==> src/rtl/cart_mem_pkg.sv <==
// Shared types and default SDRAM region bases for the cartridge memory port.
// Owner codes double as the arbiter's visible owner output.
package cart_mem_pkg;

   typedef enum logic [1:0] {
      OWN_NONE = 2'd0,
      OWN_PRG  = 2'd1,
      OWN_WRAM = 2'd2,
      OWN_CHR  = 2'd3
   } owner_t;

   typedef enum logic [1:0] {
      ST_IDLE  = 2'd0,
      ST_ISSUE = 2'd1,
      ST_WAIT  = 2'd2
   } state_t;

   // WRAM sits above the region the EEPROM loader initialises.
   localparam logic [20:0] DEF_PRG_BASE  = 21'h000000;
   localparam logic [20:0] DEF_CHR_BASE  = 21'h008000;
   localparam logic [20:0] DEF_WRAM_BASE = 21'h010000;

endpackage

==> src/rtl/sdram_req_picker.sv <==
// Combinational winner selection: PRG > WRAM > CHR, unless CHR has been
// starved long enough, in which case a pending CHR request wins outright.
module sdram_req_picker
   import cart_mem_pkg::*;
(
   input  logic   prg_req,
   input  logic   wram_req,
   input  logic   chr_req,
   input  logic   starve_full,
   output owner_t winner
);

   always_comb begin
      winner = OWN_NONE;
      if (chr_req && starve_full) begin
         winner = OWN_CHR;
      end else if (prg_req) begin
         winner = OWN_PRG;
      end else if (wram_req) begin
         winner = OWN_WRAM;
      end else if (chr_req) begin
         winner = OWN_CHR;
      end
   end

endmodule

==> src/rtl/sdram_port_arbiter.sv <==
// Single-outstanding scheduler sharing SDRAM port 1 between PRG fetch,
// WRAM read/write and CHR window refill, with CHR starvation promotion.
module sdram_port_arbiter
   import cart_mem_pkg::*;
#(
   parameter int                ADDR_W       = 21,
   parameter logic [ADDR_W-1:0] PRG_BASE     = ADDR_W'(DEF_PRG_BASE),
   parameter logic [ADDR_W-1:0] CHR_BASE     = ADDR_W'(DEF_CHR_BASE),
   parameter logic [ADDR_W-1:0] WRAM_BASE    = ADDR_W'(DEF_WRAM_BASE),
   parameter int                STARVE_LIMIT = 8
) (
   input  logic              clk,
   input  logic              rst_n,
   input  logic              mem_init_done,
   input  logic              prg_req,
   input  logic [14:0]       prg_addr,
   output logic              prg_ack,
   output logic              prg_ready,
   output logic [7:0]        prg_data,
   input  logic              wram_req,
   input  logic              wram_wren,
   input  logic [12:0]       wram_addr,
   input  logic [7:0]        wram_wdata,
   output logic              wram_ack,
   output logic              wram_ready,
   output logic [7:0]        wram_rdata,
   input  logic              chr_req,
   input  logic [14:0]       chr_addr,
   output logic              chr_ack,
   output logic              chr_ready,
   output logic [7:0]        chr_data,
   output logic              mem_req,
   output logic [ADDR_W-1:0] mem_address,
   output logic              mem_wren,
   output logic [7:0]        to_mem,
   input  logic [7:0]        from_mem,
   input  logic              mem_ready,
   output logic              busy,
   output logic [1:0]        owner
);

   localparam int CNT_W = $clog2(STARVE_LIMIT + 1);
   localparam logic [CNT_W-1:0] CNT_MAX = CNT_W'(STARVE_LIMIT);
   localparam bit BASES_ALIGNED = (PRG_BASE[14:0] == 15'd0) &&
                                  (CHR_BASE[14:0] == 15'd0) &&
                                  (WRAM_BASE[12:0] == 13'd0);

   state_t           state;
   owner_t           owner_q;
   owner_t           winner;
   logic [CNT_W-1:0] starve_cnt;
   logic             starve_full;
   logic             any_req;

   assign starve_full = (starve_cnt >= CNT_MAX);
   assign any_req     = prg_req || wram_req || chr_req;
   assign owner       = owner_q;

   sdram_req_picker u_picker (
      .prg_req     (prg_req),
      .wram_req    (wram_req),
      .chr_req     (chr_req),
      .starve_full (starve_full),
      .winner      (winner)
   );

   always_ff @(posedge clk or negedge rst_n) begin
      if (!rst_n) begin
         state       <= ST_IDLE;
         owner_q     <= OWN_NONE;
         starve_cnt  <= '0;
         busy        <= 1'b0;
         mem_req     <= 1'b0;
         mem_address <= '0;
         mem_wren    <= 1'b0;
         to_mem      <= 8'h00;
         prg_ack     <= 1'b0;
         wram_ack    <= 1'b0;
         chr_ack     <= 1'b0;
         prg_ready   <= 1'b0;
         wram_ready  <= 1'b0;
         chr_ready   <= 1'b0;
         prg_data    <= 8'h00;
         wram_rdata  <= 8'h00;
         chr_data    <= 8'h00;
      end else begin
         mem_req    <= 1'b0;
         prg_ack    <= 1'b0;
         wram_ack   <= 1'b0;
         chr_ack    <= 1'b0;
         prg_ready  <= 1'b0;
         wram_ready <= 1'b0;
         chr_ready  <= 1'b0;
         case (state)
            ST_IDLE: begin
               if (mem_init_done && any_req) begin
                  owner_q <= winner;
                  busy    <= 1'b1;
                  mem_req <= 1'b1;
                  state   <= ST_ISSUE;
                  case (winner)
                     OWN_PRG: begin
                        mem_address <= PRG_BASE | ADDR_W'(prg_addr);
                        mem_wren    <= 1'b0;
                        prg_ack     <= 1'b1;
                     end
                     OWN_WRAM: begin
                        mem_address <= WRAM_BASE | ADDR_W'(wram_addr);
                        mem_wren    <= wram_wren;
                        to_mem      <= wram_wdata;
                        wram_ack    <= 1'b1;
                     end
                     OWN_CHR: begin
                        mem_address <= CHR_BASE | ADDR_W'(chr_addr);
                        mem_wren    <= 1'b0;
                        chr_ack     <= 1'b1;
                     end
                     default: ;
                  endcase
                  // Losses only count while CHR is actually asking.
                  if (winner == OWN_CHR) begin
                     starve_cnt <= '0;
                  end else if (chr_req && !starve_full) begin
                     starve_cnt <= starve_cnt + CNT_W'(1);
                  end
               end
            end
            ST_ISSUE: begin
               state <= ST_WAIT;
            end
            ST_WAIT: begin
               if (mem_ready) begin
                  case (owner_q)
                     OWN_PRG: begin
                        prg_data  <= from_mem;
                        prg_ready <= 1'b1;
                     end
                     OWN_WRAM: begin
                        if (!mem_wren) begin
                           wram_rdata <= from_mem;
                        end
                        wram_ready <= 1'b1;
                     end
                     OWN_CHR: begin
                        chr_data  <= from_mem;
                        chr_ready <= 1'b1;
                     end
                     default: ;
                  endcase
                  state   <= ST_IDLE;
                  owner_q <= OWN_NONE;
                  busy    <= 1'b0;
               end
            end
            default: begin
               state <= ST_IDLE;
            end
         endcase
      end
   end

   // A completion with nothing outstanding means the controller and arbiter disagree.
   a_spurious_ready: assert property (@(posedge clk) disable iff (!rst_n)
      mem_ready |-> (state == ST_WAIT))
      else $error("sdram_port_arbiter: mem_ready outside WAIT ignored");

   a_base_align: assert property (@(posedge clk) disable iff (!rst_n) BASES_ALIGNED)
      else $error("sdram_port_arbiter: region base parameter misaligned");

endmodule

==> config.mk <==
export PLATFORM = asap7
export DESIGN_NAME = sdram_port_arbiter
export DESIGN_NICKNAME = d
export VERILOG_FILES = /design/src/rtl/cart_mem_pkg.sv /design/src/rtl/sdram_req_picker.sv /design/src/rtl/sdram_port_arbiter.sv
export SDC_FILE = /design/constraint.sdc
export NUM_CORES = 1
export LEC_CHECK = 0
export BUFFER_PORTS_ARGS = -buffer_cell BUFx4_ASAP7_75t_R
export CORE_MARGIN = 1
export CORE_UTILIZATION = 52
export CORNER = BC
export CTS_BUF_LIST = BUFx4_ASAP7_75t_R BUFx8_ASAP7_75t_R
export DETAILED_ROUTE_END_ITERATION = 12
export PLACE_DENSITY = 0.84
export SLEW_MARGIN = 20
export SYNTH_ARGS = -nofsm -noshare
export SYNTH_HDL_FRONTEND = slang
export SYNTH_SLANG_ARGS = --single-unit
==> constraint.sdc <==
# times in ps, capacitances in fF
create_clock -name clk -period 239 [get_ports clk]
set_clock_uncertainty 5 [all_clocks]
set_input_delay 11.95 -clock clk [delete_from_list [all_inputs] [get_ports clk]]
set_output_delay 11.95 -clock clk [all_outputs]
set_load 5 [all_outputs]
==> flow_summary_export.csv <==
group,metric,value,unit
run_status,run_status,"finished clean",
cts,cts_tree,"built",
critical_path,arrival,230,ps
synth,synth_cells,307,
floorplan,io-pin-count,131,
floorplan,coreArea,85.26,µm²
timing,rsz0062_at_grt,"false",
placed_design,place_congestion,0.5604,
flow_run,maxCapViolations,0,
timing,setup_slack,37.48,ps
critical_path,critPathRequiredTime,267,ps
critical_path,crit_slowest_cell,"DFFASRHQNx1",
timing,hold_viol,0,
timing,worstMarginPinSlew,136.1,ps
finish,nets,648,
synth,synth_seq_cells,66,
critical_path,path_depth,5,
critical_path,path_class,"reg2reg",
placed_design,post-place-ws,42.82,ps
timing,fin_crit_sh,84.32,%
floorplan,die-height,11.33,µm
detailed_routing,routed_via_density,5.998,
cts,cts_inserted_buffers,9,
finish,instances_no_fill,654,
critical_path,path_delay_family,"simple AND/OR/NAND/NOR gates",
synth,yosysTopAreaCell,"DFFASRHQNx1",
floorplan,initial_core_util,53.06,%
critical_path,cp-start-kind,"register",
grt,grt_pass1_vias,3917,
finish,utilization,81.40,%
timing,report.final.slew_viol_count,0,
detailed_routing,dr.pass1.iters,2,
power,p_total,0.002293,W
floorplan,die_area,128.3,µm²
timing,setup_violations,0,
cts,cts_max_level,3,
grt,grt_pass1_wl,1864,µm
detailed_routing,avgRoutedWirePerCell,1.763,µm
min_path,min_path_type,"in2async",
detailed_routing,drc_errors,0,
placed_design,place.port_buffers,126,
detailed_routing,ant_nets,0,
floorplan,chipWidth,11.33,µm
power,peakVddDrop,0.01011,V
finish,antennaDiodeCount,0,
timing,period_needed,201.5,ps
finish,drive_gt1_share,47.27,%
grt,gr-usage-all-layers,11.55,%
critical_path,crit_path_max_fanout,28,
critical_path,path_cells,"AND3x4 > OAI21x1 > INVx3 > NAND2x1 > AND3x1",
synth,yosys_warnings,1,
critical_path,endpoint_kind,"register",
finish,final_common_cell,"BUFx4",
cts,cts.reportedPaths.clkPinSlew,17,ps
synth,synth_top_area_share,55.30,%
synth,avgSynthCellArea,0.1474,µm²
detailed_routing,vias,3923,
synth,synth_area_leaders,"DFFASRHQNx1 55%, AO21x1 7.5%, INVx1 6.5%",
timing,relSlewSlack,57.46,%
synth,ys_seq_area_share,55.30,%
detailed_routing,drtIter0Drc,69,
cts,clock_latency,46,ps
finish,final_cell_mix,"135 x BUFx4, 83 x BUFx2, 67 x INVx1",
grt,overflow,0,
critical_path,reg2reg_depth,5,
cts,cts_buffer_depth,2,
finish,syn_to_final_growth,53.40,%
synth,ys_types,30,
grt,grt_max_degree,43,
synth,netlist_area,45.24,µm²
timing,max_freq,4.962,GHz
placed_design,place_hpwl,750.7,µm
synth,async_reset_ff_share,100.0,%
synth,ys_dominant_reg_cell,"DFFASRHQNx1",
power,p_per_area,33040,mW/mm²
cts,root_buffer,"BUFx4",
floorplan,rows,34,
cts,clock_sinks,66,
critical_path,crit_buf_inv,1,
detailed_routing,postRouteWirelength,1153,µm
power,leakage,34.20,nW
critical_path,max_stage_delay,60,ps
placed_design,dp.cells,555,
timing,tns,0,ps
## final timing paths
path,start,endpoint,slack [ps]
setup / recovery,state[1],starve_cnt[0],37
hold / removal,rst_n,wram_rdata[0],2
setup reg to reg,state[1],starve_cnt[0],37
hold reg to reg,mem_address[15],mem_address[15],34
max in group asynchronous,rst_n,mem_address[4],145
min in group clk,wram_wdata[1],to_mem[1],3
## cells by family (layout without fill, tap and decap cells)
kind of cell | after synthesis | in the layout | share of synthesized area (%)
compound gates | 91 | 91 | 21.27
xor+xnor | 1 | 1 | 0.3545
buf+inv | 88 | 299 | 10.51
flops | 66 | 66 | 55.30
other cells | 2 | 70 | 0.1934
simple gates | 59 | 59 | 12.38
## cell type report
cell class                 instances  area (µm²)
clock inverter                     6      0.4957
tap                               68       1.983
sequential                        66       25.02
multi-input combinational        151       15.38
clock buffer                      10       1.094
inverter                          71       3.193
fill                             383       15.86
tie                               70       3.062
timing repair buffer             212       19.17
## timing repair
item | in CTS | in global routing
hold buffers | 83 | 0
setup buffers | 0 | 0
resized for setup | 0 | 0
endpoints found under the hold margin | 119 | 0
endpoints found under the setup margin | 0 | 0
## flip-flops by register name, summed over array words and instances (netlist names)
signal,flops
mem_address,17
chr_data,8
prg_data,8
to_mem,8
wram_rdata,8
starve_cnt,4
owner,2
state,2
busy,1
chr_ack,1
chr_ready,1
mem_req,1
mem_wren,1
prg_ack,1
prg_ready,1
wram_ack,1
wram_ready,1
## per-layer routing
layer | wire (µm) | global-route usage (%)
M2 | 354 | 23.11
M3 | 571 | 23.75
M4 | 167 | 6.071
M5 | 59 | 3.931
M6 | 0 | 0
M7 | 0 | 0
## where the power goes
group	leakage [nW]	total, W	internal (W)	switching, W
Clock	1.20	0.000288	0.000123	0.000165
Combinational	25.3	0.00125	0.000617	0.000629
Sequential	7.67	0.000759	0.000657	0.000102
Total	34.2	0.00229	0.00140	0.000896
## tightest hold or removal path: stages
cell and delay [ps]:
BUFx2 10, BUFx2 11, BUFx2 11, BUFx4 27
## synth_stat cells, types with 3 or more instances
library cell	count
INVx1	67
NOR2x1	12
OA21x2	13
BUFx2	11
AO21x2	3
AO21x1	39
AND2x2	8
DFFASRHQNx1	66
OAI21x1	6
OR2x2	3
AND3x1	12
OA22x2	13
AO32x1	15
NAND2x1	17
BUFx6f	4
## per-stage QoR
stage / cell area [µm²] / hold WS (ps)
3_3_place_gp: 61.76 / 27.43
5_1_grt: 69.40 / 1.947
4_1_cts: 69.40 / 2.805
3_5_place_dp: 61.76 / 28.13
6_report: 69.40 / 1.864
2_1_floorplan: 48.22 / -9.954
(Power assumes the default switching activity.)
